[config.mk]
export PLATFORM = ihp-sg13g2
export DESIGN_NAME = vq18_elem_select
export DESIGN_NICKNAME = d
export VERILOG_FILES = /design/src/rtl/vq18_elem_select.sv
export SDC_FILE = /design/constraint.sdc
export NUM_CORES = 1
export LEC_CHECK = 0
export BUFFER_PORTS_ARGS = -buffer_cell sg13g2_buf_4
export CORE_ASPECT_RATIO = 1.75
export CORE_MARGIN = 20
export CORE_UTILIZATION = 30
export DETAILED_ROUTE_END_ITERATION = 7
export SYNTH_ARGS = -nofsm -noshare
export SYNTH_HDL_FRONTEND = slang
export SYNTH_SLANG_ARGS = --single-unit
[constraint.sdc]
create_clock -name clk -period 1.2 [get_ports clk]
set_input_delay 0 -clock clk [delete_from_list [all_inputs] [get_ports clk]]
set_output_delay 0 -clock clk [all_outputs]
set_load 0.01 [all_outputs]
[src/rtl/vq18_elem_select.sv]
// vq18_elem_select
//   Consumer end of the VQ18 sort network. It collects the 18 ranked element
//   addresses (largest state first) and turns on the first K ranked elements.
//   The resulting select vector goes to the DAC element driver through a
//   valid/ready handshake. Malformed address frames are flagged.
//
// Ports
//   clk, rst          : clock, synchronous active-high reset
//   start, k_in       : frame start pulse and element count (sampled in IDLE)
//   addr_in/valid/ready : ranked address stream, rank 0 first
//   sel_out/valid/ready : element-select vector handoff
//   busy              : frame in progress (COLLECT or HOLD)
//   err_range/err_dup/err_k : sticky frame error flags, cleared by the next start
module vq18_elem_select #(
  parameter int N_ELEM = 18,
  parameter int AW     = 5,
  parameter int KW     = 5
) (
  input  logic              clk,
  input  logic              rst,
  input  logic              start,
  input  logic [KW-1:0]     k_in,
  input  logic [AW-1:0]     addr_in,
  input  logic              addr_valid,
  output logic              addr_ready,
  output logic [N_ELEM-1:0] sel_out,
  output logic              sel_valid,
  input  logic              sel_ready,
  output logic              busy,
  output logic              err_range,
  output logic              err_dup,
  output logic              err_k
);

  typedef enum logic [1:0] {IDLE, COLLECT, HOLD} state_t;

  state_t            state, state_nxt;
  logic [AW-1:0]     rank;
  logic [KW-1:0]     k_lat;
  logic [N_ELEM-1:0] seen;
  logic [N_ELEM-1:0] acc;
  logic [N_ELEM-1:0] acc_nxt;
  logic [N_ELEM-1:0] addr_bit;
  logic              accept;
  logic              in_range;
  logic              is_dup;
  logic              last;
  logic              rank_lt_k;

  // Element count saturates at the number of physical elements.
  function automatic logic [KW-1:0] clamp_k(input logic [KW-1:0] k);
    if (k > KW'(N_ELEM)) return KW'(N_ELEM);
    else return k;
  endfunction

  function automatic logic k_over(input logic [KW-1:0] k);
    return (k > KW'(N_ELEM));
  endfunction

  // Address decode: out-of-range addresses map to an empty mask so they
  // can never touch seen/acc.
  assign in_range  = (addr_in < AW'(N_ELEM));
  assign addr_bit  = in_range ? (N_ELEM'(1) << addr_in) : '0;
  assign is_dup    = |(seen & addr_bit);
  assign last      = (rank == AW'(N_ELEM - 1));
  assign rank_lt_k = (32'(rank) < 32'(k_lat));
  assign accept    = addr_valid && addr_ready;
  assign acc_nxt   = (in_range && !is_dup && rank_lt_k) ? (acc | addr_bit) : acc;

  always_ff @(posedge clk) begin
    if (rst) state <= IDLE;
    else     state <= state_nxt;
  end

  always_comb begin
    state_nxt  = state;
    addr_ready = 1'b0;
    sel_valid  = 1'b0;
    busy       = 1'b0;
    case (state)
      IDLE: begin
        if (start) state_nxt = COLLECT;
      end
      COLLECT: begin
        addr_ready = 1'b1;
        busy       = 1'b1;
        if (addr_valid && last) state_nxt = HOLD;
      end
      HOLD: begin
        sel_valid = 1'b1;
        busy      = 1'b1;
        if (sel_ready) state_nxt = IDLE;
      end
      default: state_nxt = IDLE;
    endcase
  end

  // Frame datapath: rank counter, seen mask, accumulator and flags.
  always_ff @(posedge clk) begin
    if (rst) begin
      rank      <= '0;
      k_lat     <= '0;
      seen      <= '0;
      acc       <= '0;
      sel_out   <= '0;
      err_range <= 1'b0;
      err_dup   <= 1'b0;
      err_k     <= 1'b0;
    end else if (state == IDLE && start) begin
      k_lat     <= clamp_k(k_in);
      err_k     <= k_over(k_in);
      err_range <= 1'b0;
      err_dup   <= 1'b0;
      seen      <= '0;
      acc       <= '0;
      rank      <= '0;
    end else if (accept) begin
      // Malformed entries still consume a rank.
      rank <= rank + AW'(1);
      if (!in_range)   err_range <= 1'b1;
      else if (is_dup) err_dup   <= 1'b1;
      else             seen      <= seen | addr_bit;
      acc <= acc_nxt;
      if (last) sel_out <= acc_nxt;
    end
  end

endmodule

; After elaboration in Yosys (flattened, before gate mapping)
; Cells that the tools add are included.
[op_classes]
reduce_logical = 15
shifts = 1
n_mux = 10
magnitude_cmp = 3
bitwise_logic = 6
n_eq_ne = 6
addsub = 1
[ops]
columns = operator, count
row1 = two-way mux 18 bit, 2
row2 = bitwise OR 18 bit, 2
row3 = bitwise AND 18 bit, 1
row4 = OR reduction 18 bit, 1
row5 = "<< shifter 1 x 5 -> 18 bit, first input constant", 1
row6 = AND reduction 3 bit, 4
row7 = two-way mux 2 bit, 3
row8 = "!= test 2 bit, second input constant", 3
row9 = one-hot mux 2 bit (3 select lines), 1
row10 = "adder 5 x 1 -> 5 bit, second input constant", 1
row11 = "equality test 5 bit, second input constant", 1
row12 = "> comparator 5 bit, second input constant", 1
row13 = logical AND 1 bit, 5
row14 = less-than comparator 5 bit, 1
row15 = "less-than comparator 5 bit, second input constant", 1
row16 = two-way mux 5 bit, 1
row17 = OR reduction 2 bit, 2
row18 = two-way mux 1 bit, 3
row19 = inverter 1 bit, 3
row20 = "equality test 2 x 1 -> 1 bit, second input constant", 1
row21 = "equality test 2 bit, second input constant", 1
row22 = logical NOT 2 bit, 1
row23 = AND reduction 2 bit, 1
row24 = logical NOT 1 bit, 1
[word_totals]
out_inout_bits = 24
regBits = 69
inputBits = 15
word_cells = 51

; Depth between registers and ports, before layout
; Gate-level depths: netlist of the first run.
[logic_depth]
ltp_word = 8
ltp_mapped = 9
ltp_nobuf = 6

; Worst setup path before layout of the first run
; Ideal clock, no wire load.
[synth_timing]
path_type = register to register
startpoint = reg state[0]
endpoint = reg acc[13]
n_path_buf = 1
required_time_ns = 1.068
t_arrival_ns = 1.174
setup_time_ns = 0.132
synth_period_minus_slack_ns = 1.306
stages_incl_launch_ff = 7
path_slack_ns = -0.106
cell_sequence = dfrbpq_1 -> nor2b_1 -> nand2_1 -> nor3_2 -> buf_1 -> nand4_1 -> o21ai_1
[synth_via]
elab_chain_len = 3
elab_cells_between_ends = 6
classes_between = eq/ne (1) / mux (1) / reduce/logical (4)
[synth_rtl]
columns = item, line_no
row1 = start: declaration, 37  ; state_t state, state_nxt;
row2 = start signal: assignment, 72  ; else state <= state_nxt;
row3 = equality test 2 x 1 -> 1 bit, 80  ; case (state)
row4 = two-way mux 1 bit, 80
row5 = net addr_ready, 25  ; output logic addr_ready,
row6 = logical AND 1 bit, 67  ; assign accept = addr_valid && addr_ready;
row7 = end signal: assignment, 123  ; acc <= acc_nxt;
row8 = end: declaration, 41  ; logic [N_ELEM-1:0] acc;
; The timed path passes the listed nets, and every way through them passes these cells.
; A chain may end at the register's enable or synchronous reset.

; Worst setup path after layout of the first run
[layout_timing]
startpoint = reg seen[4]
endpoint = reg acc[2]
[layout_via]
elab_chain_len = 6
[layout_rtl]
columns = item, line_no
row1 = start: declaration, 40  ; logic [N_ELEM-1:0] seen;
row2 = start signal: assignment, 122  ; else seen <= seen | addr_bit;
row3 = bitwise AND 18 bit, 64  ; assign is_dup = |(seen & addr_bit);
row4 = OR reduction 18 bit, 64
row5 = logical NOT 1 bit, 68  ; assign acc_nxt = (in_range && !is_dup && rank_lt_k) ? (acc | addr_bit) : acc;
row6 = logical AND 1 bit (2 in a row), 68
row7 = two-way mux 18 bit, 68
; Every way passes these cells.

==> impl_metrics.toml, run 1 <==
[status]
outcome = "complete, but fails checks"
violations = "fanout limit, setup timing"

[setup_path]
path_max_fanout = 4
critPathCaptureType = "register"
crit_arrival_ns = 1.49
rrSetupSlack_ns = -0.13
cp.required_ns = 1.36
worstRegToRegCells = 8
worstReg2RegStart = "seen[4]"
worstSetupStartpointType = "register"
r2r-end = "acc[2]"
crit_type = "reg2reg"

[yosys]
synthCells = 405
synth_warnings = 1
synth.most_common_cell = "dfrbpq_1"
synth.top_cell.area_share_pct = 51.78
synth_area_leaders = "dfrbpq_1 (52%), o21ai_1 (6.1%), nand2_1 (6.0%)"
synth_area_per_cell_um2 = 16.12
synth.largest_area_cell = "dfrbpq_1"
ys_ff_latch = 69
synth_cell_types = 32
ys_seq_area_share_pct = 51.78
syn_area_mm2 = 0.006528
synth_commonest_cells = "dfrbpq_1 (69), nand2_1 (54), o21ai_1 (44)"
synthFlopType = "dfrbpq_1"

[placed_design]
pre_cts_ws_ns = -0.3366
port_buffers = 38
dp_hpwl_um = 11580
numPlacedInstances = 578
gp_congestion = 0.5045

[detailed_routing]
wl_metal2_um = 8302
num_vias = 3531
ant_nets = 0
viasPerCell = 5.650
wire_per_inst_um = 23.45
wl_metal4_um = 1256
wl_metal3_um = 5095
first_pass_iters = 5
dr.first_iter.drc_count = 182
drc = 0
wl_um = 14650

[pwr]
ir_drop_mv = 12.25
powerDensity_mw_per_mm2 = 680.8
power.leakage_nw = 788.4

[run]
cap_violations = 0

[layout]
area_growth_pct = 43.72
final_nets = 631
multiInputGateArea_mm2 = 0.002673
final_cells = 625
drive_gt1_share_pct = 19.20
fin_util_pct = 44.77
register_area_mm2 = 0.003389
diodes = 0
fill_cells = 1258

[timing]
finalSetupViolCount = 23
post-route-period-util_pct = 110.8
hold_ws_ns = 0.04827
min_period_ns = 1.329
clock.fmax_mhz = 752.2
clock_skew_ns = 0.004791
rsz0062_at_grt = "yes"
hold_viol = 0
slew_viol_final = 0
setup_slack_ns = -0.1294
tightest_slew_ns = 0.4189
drv_fanout = 1
slew_headroom_pct = 83.29

[min_path]
min_to = "sel_out[16]"
hp-class = "in2reg"
hp-start = "addr_in[4]"
hold_depth = 4

[die]
initial_core_util_pct = 31.15
die_h_um = 235.1
nWellTaps = 0
rows = 50
core_area_mm2 = 0.02096
boundaryPins = 39
die_area_mm2 = 0.03563
die_w_um = 151.5

[cts]
clk_pin_slew_ns = 0.03
cts_root_buf = "buf_8"
htree_levels = 4
insertion_delay_ns = 0.30
clockBufferDepth = 2
cts_inserted_buffers = 17
tritoncts = "done"
cts.sinks = 69

[global_routing]
grt_usage_pct = 5.777
grt_pass1_vias = 3368
top_usage_layer = "Metal2"
metal4_usage_pct = 0.4295
use_metal3_pct = 7.014
gr-usage-metal2_pct = 17.10
grt_pass1_wl_um = 22520
antenna_found_initial = 0
grt_max_degree = 17
grt-ovfl-total = 0
## cells in the final DEF, fill, tap and decap left out, types with 2 or more instances in the layout
cell / count
a21oi_2: 2
and3_1: 2
o21ai_1: 44
nor2b_2: 4
nand2_2: 3
a221oi_1: 12
a21oi_1: 14
nand2_1: 51
nor2_1: 26
a21o_1: 2
dfrbpq_1: 64
nor3_2: 2
xor2_1: 3
inv_1: 44
xnor2_1: 2
nand3_1: 18
buf_8: 14
nand4_1: 23
and2_1: 7
and4_2: 2
buf_2: 21
nor4_1: 2
nor3_1: 6
nor2b_1: 10
dlygate4sd3_1: 9
mux2_1: 6
nand3b_1: 6
inv_2: 2
buf_16: 18
or2_1: 5
buf_1: 63
tiehi: 69
buf_4: 43
dfrbpq_2: 5
a22oi_1: 6
nand2b_1: 8
## critical path, stage by stage, from the launching register on
cell,delay (ns)
dfrbpq_1,0.18
mux2_1,0.15
a22oi_1,0.10
or4_1,0.11
and4_2,0.22
buf_8,0.09
nand4_1,0.13
buf_2,0.13
o21ai_1,0.09
## where the power goes
part | switching [mW] | total [mW] | internal, mW
clock | 0.825 | 2.85 | 2.02
combinational | 0.212 | 0.398 | 0.186
sequential | 0.00741 | 3.14 | 3.14
total | 1.04 | 6.39 | 5.34
## sequential cells by signal, summed over array words and instances (netlist names)
| name | count |
|---|---|
| err_dup | 1 |
| sel_out | 18 |
| err_k | 1 |
| rank | 5 |
| seen | 18 |
| acc | 18 |
| err_range | 1 |
| state | 2 |
| k_lat | 5 |
## kinds of logic (layout without fill, tap and decap cells)
| family | count (synthesis) | count (layout) | share of synthesized area (%) |
|---|---|---|---|
| AND/OR/NAND/NOR | 182 | 182 | 24.82 |
| AO/OA/AOI/OAI | 80 | 80 | 12.39 |
| flip-flops | 69 | 69 | 51.78 |
| buffers and inverters | 62 | 214 | 8.116 |
| multiplexers | 6 | 6 | 1.668 |
| XOR/XNOR | 5 | 5 | 1.112 |
| other | 1 | 69 | 0.1112 |
## stage by stage
stage | instance area, µm² | power, mW | TNS, ns
floorplan | 7036 | 3.361 | -0.02041
global placement | 8147 | 3.521 | -1.089
detailed placement | 8161 | 3.525 | -4.172
CTS | 9235 | 6.429 | -0.9155
global route | 9382 | 6.565 | -4.088
finish | 9382 | 6.388 | -1.004
## metal layers
metal | vias up | share of wire (%)
Metal5 | - | 0
Metal4 | 0 | 8.6
Metal3 | 144 | 35
Metal1 | 1816 | -
Metal2 | 1571 | 57
## repair_timing
item	in CTS	in global routing
gates cloned	0	0
hold buffers	9	0
endpoints found under the setup margin	34	53
setup buffers	5	6
endpoints found under the hold margin	10	0
gates resized for setup	20	18
pin swaps	22	22
## worst max-delay path by stage
| stage | slack (ns) | endpoint | start | cells after the start |
|---|---|---|---|---|
| after global routing | -0.16 | seen[4] | seen[4] | 8 |
| after floorplan | -0.003 | acc[9] | seen[12] | 7 |
| after global placement | -0.20 | sel_out[17] | rank[1] | 7 |
| final | -0.13 | acc[2] | seen[4] | 8 |
| after detailed placement | -0.34 | sel_out[16] | rank[1] | 10 |
| after CTS | -0.10 | acc[2] | seen[4] | 7 |
## layout make-up
type / instances / area share, %
clock buffers: 17 / 7.987
clock inverters: 11 / 0.6382
inverters: 35 / 2.069
multi-input cells: 273 / 28.49
flip-flops and latches: 69 / 36.12
tie cells: 69 / 5.337
repair buffers: 151 / 19.36
(Power assumes the default switching activity.)
==> inputs of run 2 (changes only) <==
- ABC_AREA: default -> 1
- CORE_UTILIZATION: 30 -> 53
- PLACE_DENSITY: default -> 0.78
==> run 2 against run 1 <==
  * The flow still finishes with violations (fanout limit, setup timing)
  * Design area decreased by 1.0%
  * Core utilization rose by 36 points
  * Highest routed layer unchanged
  * Total power is 0.40% higher
==> impl_metrics.toml, run 2 <==
[global_routing]
grt_pass1_wl_um = 20920
grt_max_degree = 17
metal4_usage_pct = 1.285
antenna_found_initial = 0
use_metal3_pct = 10.07
grt_usage_pct = 8.356
grt-ovfl-total = 0
grt_pass1_vias = 3366
gr-usage-metal2_pct = 24.35
top_usage_layer = "Metal2"

[detailed_routing]
wl_um = 13910
wl_metal4_um = 1230
dr.first_iter.drc_count = 286
wl_metal3_um = 4618
first_pass_iters = 5
wire_per_inst_um = 21.56
drc = 0
ant_nets = 0
viasPerCell = 5.536
num_vias = 3571
wl_metal2_um = 8060

[status]
violations = "fanout limit, setup timing"
outcome = "complete, but fails checks"

[yosys]
synth.largest_area_cell = "dfrbpq_1"
synth_cell_types = 27
synth.most_common_cell = "dfrbpq_1"
ys_ff_latch = 69
synthCells = 430
synth_commonest_cells = "dfrbpq_1 (69), a21oi_1 (62), inv_1 (56)"
synth_area_leaders = "dfrbpq_1 (53%), a21oi_1 (8.8%), nor2_1 (6.2%)"
syn_area_mm2 = 0.006398
synthFlopType = "dfrbpq_1"
synth_area_per_cell_um2 = 14.88
synth_warnings = 1
synth.top_cell.area_share_pct = 52.84
ys_seq_area_share_pct = 52.84

[die]
core_area_mm2 = 0.01155
nWellTaps = 0
die_h_um = 185.3
initial_core_util_pct = 55.41
boundaryPins = 39
die_w_um = 123.1
die_area_mm2 = 0.02281
rows = 37

[layout]
drive_gt1_share_pct = 24.81
reg_top3 = "acc (18), seen (18), sel_out (18)"
layout_commonest_cell = "tiehi"
final_cell_mix = "tiehi (69), inv_1 (64), buf_1 (64), dfrbpq_1 (62), nor2_1 (43)"
final_nets = 651
final_cells = 645
diodes = 0
area_growth_pct = 45.18

[setup_path]
crit_buf_inv = 3
crit_arrival_ns = 1.41
path_max_fanout = 5
cpLargestDelayFamily = "simple AND/OR/NAND/NOR gates"
crit_type = "reg2reg"
worstReg2RegStart = "seen[15]"
critical_path.startpoint = "seen[15]"
crit_slowest_cell = "nand4_1"
slowest_delay_ns = 0.21
worstSetupStartpointType = "register"
critPathCaptureType = "register"
cp.required_ns = 1.36
crit_chain = "inv_2 -> nor3_1 -> a21oi_1 -> nand2_1 -> nor2b_2 -> buf_2 -> nand4_1 -> buf_1 -> a21oi_2"

[timing]
finalSetupViolCount = 13
drv_fanout = 1
hold_ws_ns = 0.06039
clock.fmax_mhz = 798.5
tightest_slew_ns = 0.2863
hold_viol = 0
rsz0062_at_grt = "yes"
post-route-period-util_pct = 104.4
min_period_ns = 1.252
slew_viol_final = 0
slew_headroom_pct = 88.58
setup_slack_ns = -0.05240
clock_skew_ns = 0.01450

[cts]
clockBufferDepth = 2
insertion_delay_ns = 0.30
cts.sinks = 69
htree_levels = 4
tritoncts = "done"
cts_inserted_buffers = 17
cts_root_buf = "buf_8"
clk_pin_slew_ns = 0.03

[pwr]
powerDensity_mw_per_mm2 = 690.5
power.leakage_nw = 215.6
ir_drop_mv = 9.264

[min_path]
hp-start = "addr_in[3]"
hp-class = "in2reg"

[run]
cap_violations = 0

[placed_design]
numPlacedInstances = 588
gp_congestion = 0.5141
dp_hpwl_um = 9884
port_buffers = 38
## run 2: changes by cell type in the layout (fill, tap and decap cells not counted), moves of 17 or more
cell	previous run	this run
o21ai_1	44	26
nand2_1	51	27
inv_1	44	64
a21oi_1	14	36
a21oi_2	2	27
nor2_1	26	43
## run 2: metrics by stage
stage	instance area, µm²	total power [mW]	util (%)	worst slack, ns	setup TNS (ns)
2_1_floorplan	6891	3.364	-	0.01156	0
3_3_place_gp	7775	3.475	67.33	-0.01874	-0.1150
3_5_place_dp	7775	3.481	67.33	-0.08441	-0.8911
4_1_cts	8809	6.350	76.29	0.004376	0
5_1_grt	9288	6.598	80.44	-0.1256	-3.580
6_report	9288	6.413	80.44	-0.05240	-0.3887
## run 2: final cells by class
class	instances	area, µm²
clock inverters	11	59.88
fillers	468	2259
tie cells	69	500.8
flip-flops and latches	69	3393
multi-input cells	283	2705
repair buffers	135	1530
inverters	61	350.2
clock buffers	17	749.3
## run 2: layer usage
| metal | vias up | part of all wire, % |
|---|---|---|
| Metal1 | 1814 | - |
| Metal4 | 0 | 8.8 |
| Metal5 | - | 0 |
| Metal3 | 150 | 33 |
| Metal2 | 1607 | 58 |
## run 2: repair_timing
action,in CTS,in global routing
hold buffers,8,0
endpoints found under the hold margin,10,0
pin swaps,6,33
setup buffers,9,14
resized for setup,9,76
setup endpoints to repair,20,56
## run 2: tightest hold or removal path: cells and delay by family
| family | cells | cell delay (ns) |
|---|---|---|
| buf+inv | 1 | 0.07 |
| compound gates | 1 | 0.04 |
| simple gates | 3 | 0.21 |
## run 2: final timing paths
path              end  slack, ns  depth (start not counted)
max reg2reg   acc[12]      -0.05                          9
max           acc[12]      -0.05                          9
min reg2reg  seen[13]       0.28                          2
min          seen[11]       0.06                          5
## run 2: cells by family after synthesis
family,synth area share (%)
DFF,52.84
and+or+nand+nor,24.73
AOI/OAI and AO/OA,13.58
other,0.1134
buffers and inverters,8.735
## run 2: where the power goes
| group | internal [mW] | switching (mW) | total, mW |
|---|---|---|---|
| clock network | 2.02 | 0.821 | 2.84 |
| registers | 3.15 | 0.00983 | 3.16 |
| logic | 0.183 | 0.234 | 0.417 |
| total | 5.35 | 1.06 | 6.41 |
==> inputs of run 3 (changes only) <==
- ABC_AREA: 1 -> default
==> run 3 against run 2 <==
  * The flow still finishes with violations (fanout limit, setup timing)
  * Sequential power about the same
  * First-iteration DRC count increased by 3.5%
  * Critical endpoint is now sel_out[2]
  * Non-clock buffer count increased by 10
  * Die area rose by 1.5%
  * Via count grew 2.1%
  * Flip-flop and latch count did not move
  * Maximum frequency fell by 1.5%
  * Global-route usage is 0.45 points higher
  * Clock power about the same
==> impl_metrics.toml, run 3 (synthesis gave the netlist of run 1 again) <==
[status]
outcome = "complete, but fails checks"
violations = "fanout limit, setup timing"

[timing]
drv_fanout = 1
tightest_slew_ns = 0.2369
hold_viol = 0
hold_ws_ns = 0.03526
post-route-period-util_pct = 105.9
min_period_ns = 1.271
slew_viol_final = 0
slew_headroom_pct = 90.55
clock_skew_ns = 0.007524
rsz0062_at_grt = "yes"
finalSetupTns_ns = -0.5579
setup_slack_ns = -0.07100
clock.fmax_mhz = 786.8
finalSetupViolCount = 21

[setup_path]
worstReg2RegStart = "seen[5]"
rrSetupSlack_ns = -0.07
crit_arrival_ns = 1.42
endpoint = "sel_out[2]"
r2r-end = "sel_out[2]"
worstRegToRegCells = 7
path_max_fanout = 7
critical_path.startpoint = "seen[5]"
crit_type = "reg2reg"
critPathCaptureType = "register"
worstSetupStartpointType = "register"
cp.required_ns = 1.35

[pwr]
swShare_pct = 16.19
combPwrFrac_pct = 6.1
power.leakage_nw = 244.6
internal_power_mw = 5.328
pwr-share-seq_pct = 49.5
p_sw_mw = 1.029
powerDensity_mw_per_mm2 = 690.0
ir_drop_mv = 26.19
p_clk_share_pct = 44.4

[detailed_routing]
wl_metal2_um = 7741
num_vias = 3645
wire_per_inst_um = 23.09
wl_metal3_um = 5035
ant_nets = 0
viasPerCell = 5.889
wl_metal4_um = 1464
dr.first_iter.drc_count = 296
drc = 0
wl_um = 14290
first_pass_iters = 5

[placed_design]
dp_hpwl_um = 10600
port_buffers = 38
gp_congestion = 0.4839
place_area_mm2 = 0.007962
numPlacedInstances = 569

[layout]
register_area_mm2 = 0.003393
reg_top3 = "acc (18), seen (18), sel_out (18)"
fill_cells = 510
final_cells = 619
layout_commonest_cell = "tiehi"
final_area_mm2 = 0.009214
multiInputGateArea_mm2 = 0.002687
diodes = 0
final_nets = 625
fin_util_pct = 76.80
drive_gt1_share_pct = 18.42
final_cell_mix = "tiehi (69), buf_1 (66), dfrbpq_1 (62), nand2_1 (51), inv_1 (45)"
area_growth_pct = 41.13

[global_routing]
grt_pass1_vias = 3511
grt-ovfl-total = 0
grt_pass1_wl_um = 22220
antenna_found_initial = 0
grt_max_degree = 17
grt_usage_pct = 8.805

[cts]
clockBufferDepth = 2
insertion_delay_ns = 0.30
cts_root_buf = "buf_8"
cts.sinks = 69
tritoncts = "done"
clk_pin_slew_ns = 0.03
htree_levels = 4
cts_inserted_buffers = 17

[min_path]
hp-class = "in2reg"

[die]
die_area_mm2 = 0.02315
die_h_um = 186.8
core_area_mm2 = 0.01200
nWellTaps = 0
boundaryPins = 39
rows = 38
die_w_um = 123.9
initial_core_util_pct = 54.42

[run]
cap_violations = 0
-- run 3: changes by cell type in the layout (fill, tap and decap cells not counted), sizes merged, moves of 13 or more --
cell	previous run	this run
nand4	9	23
nand3	31	18
a21oi	63	16
o21ai	26	44
nor2	59	27
inv	72	46
-- run 3: cell type report --
| type | count | area share [%] |
|---|---|---|
| inverters | 35 | 2.087 |
| clock buffers | 17 | 8.133 |
| multi-input cells | 273 | 29.17 |
| clock inverters | 11 | 0.6499 |
| flip-flops and latches | 69 | 36.83 |
| repair buffers | 145 | 17.70 |
| tie cells | 69 | 5.435 |
-- run 3: worst max-delay path, stage by stage, from the launching register on --
cell and delay [ns]:
dfrbpq_1 0.17, nand3b_1 0.04, nand2_1 0.05, a221oi_1 0.21, buf_2 0.15, and4_2 0.25, nand3_1 0.10, a221oi_1 0.14
-- run 3: worst min path at each step --
| stage | from | endpoint | slack, ns | depth (start not counted) |
|---|---|---|---|---|
| CTS | addr_in[4] | sel_out[16] | 0.02 | 4 |
| detailed placement | k_in[0] | k_lat[0] | 0.18 | 3 |
| floorplan | k_in[0] | k_lat[0] | 0.11 | 2 |
| finish | addr_in[4] | sel_out[16] | 0.04 | 4 |
| global route | addr_in[4] | sel_out[16] | 0.04 | 4 |
| global placement | rst | sel_out[5] | 0.18 | 2 |
-- run 3: repair_timing --
action / 4_1_cts / 5_1_grt
setup buffers: 6 / 8
gates resized for setup: 12 / 28
endpoints found under the hold margin: 13 / 0
pin swaps: 15 / 33
setup endpoints to repair: 39 / 51
hold buffers: 9 / 0
-- run 3: through the flow --
stage          setup WS (ns)  power [mW]
6_report            -0.07100       6.357
5_1_grt              -0.1359       6.527
4_1_cts            -0.001891       6.345
3_5_place_dp         -0.1190       3.477
3_3_place_gp        -0.04786       3.473
2_1_floorplan      -0.003402       3.361
-- run 3: power groups by stage --
stage	Sequential, mW	Combinational, mW	Clock, mW
finish	3.15	0.386	2.83
global route	3.14	0.418	2.97
CTS	3.14	0.336	2.87
detailed placement	3.17	0.308	0
global placement	3.17	0.305	0
floorplan	3.17	0.193	0
-- run 3: routing by layer --
metal,global-route usage [%],vias up,share of wire (%)
Metal1,-,1802,-
Metal2,25.83,1646,54
Metal3,10.95,187,35
Metal4,0.7732,10,10
Metal5,0,-,0.37
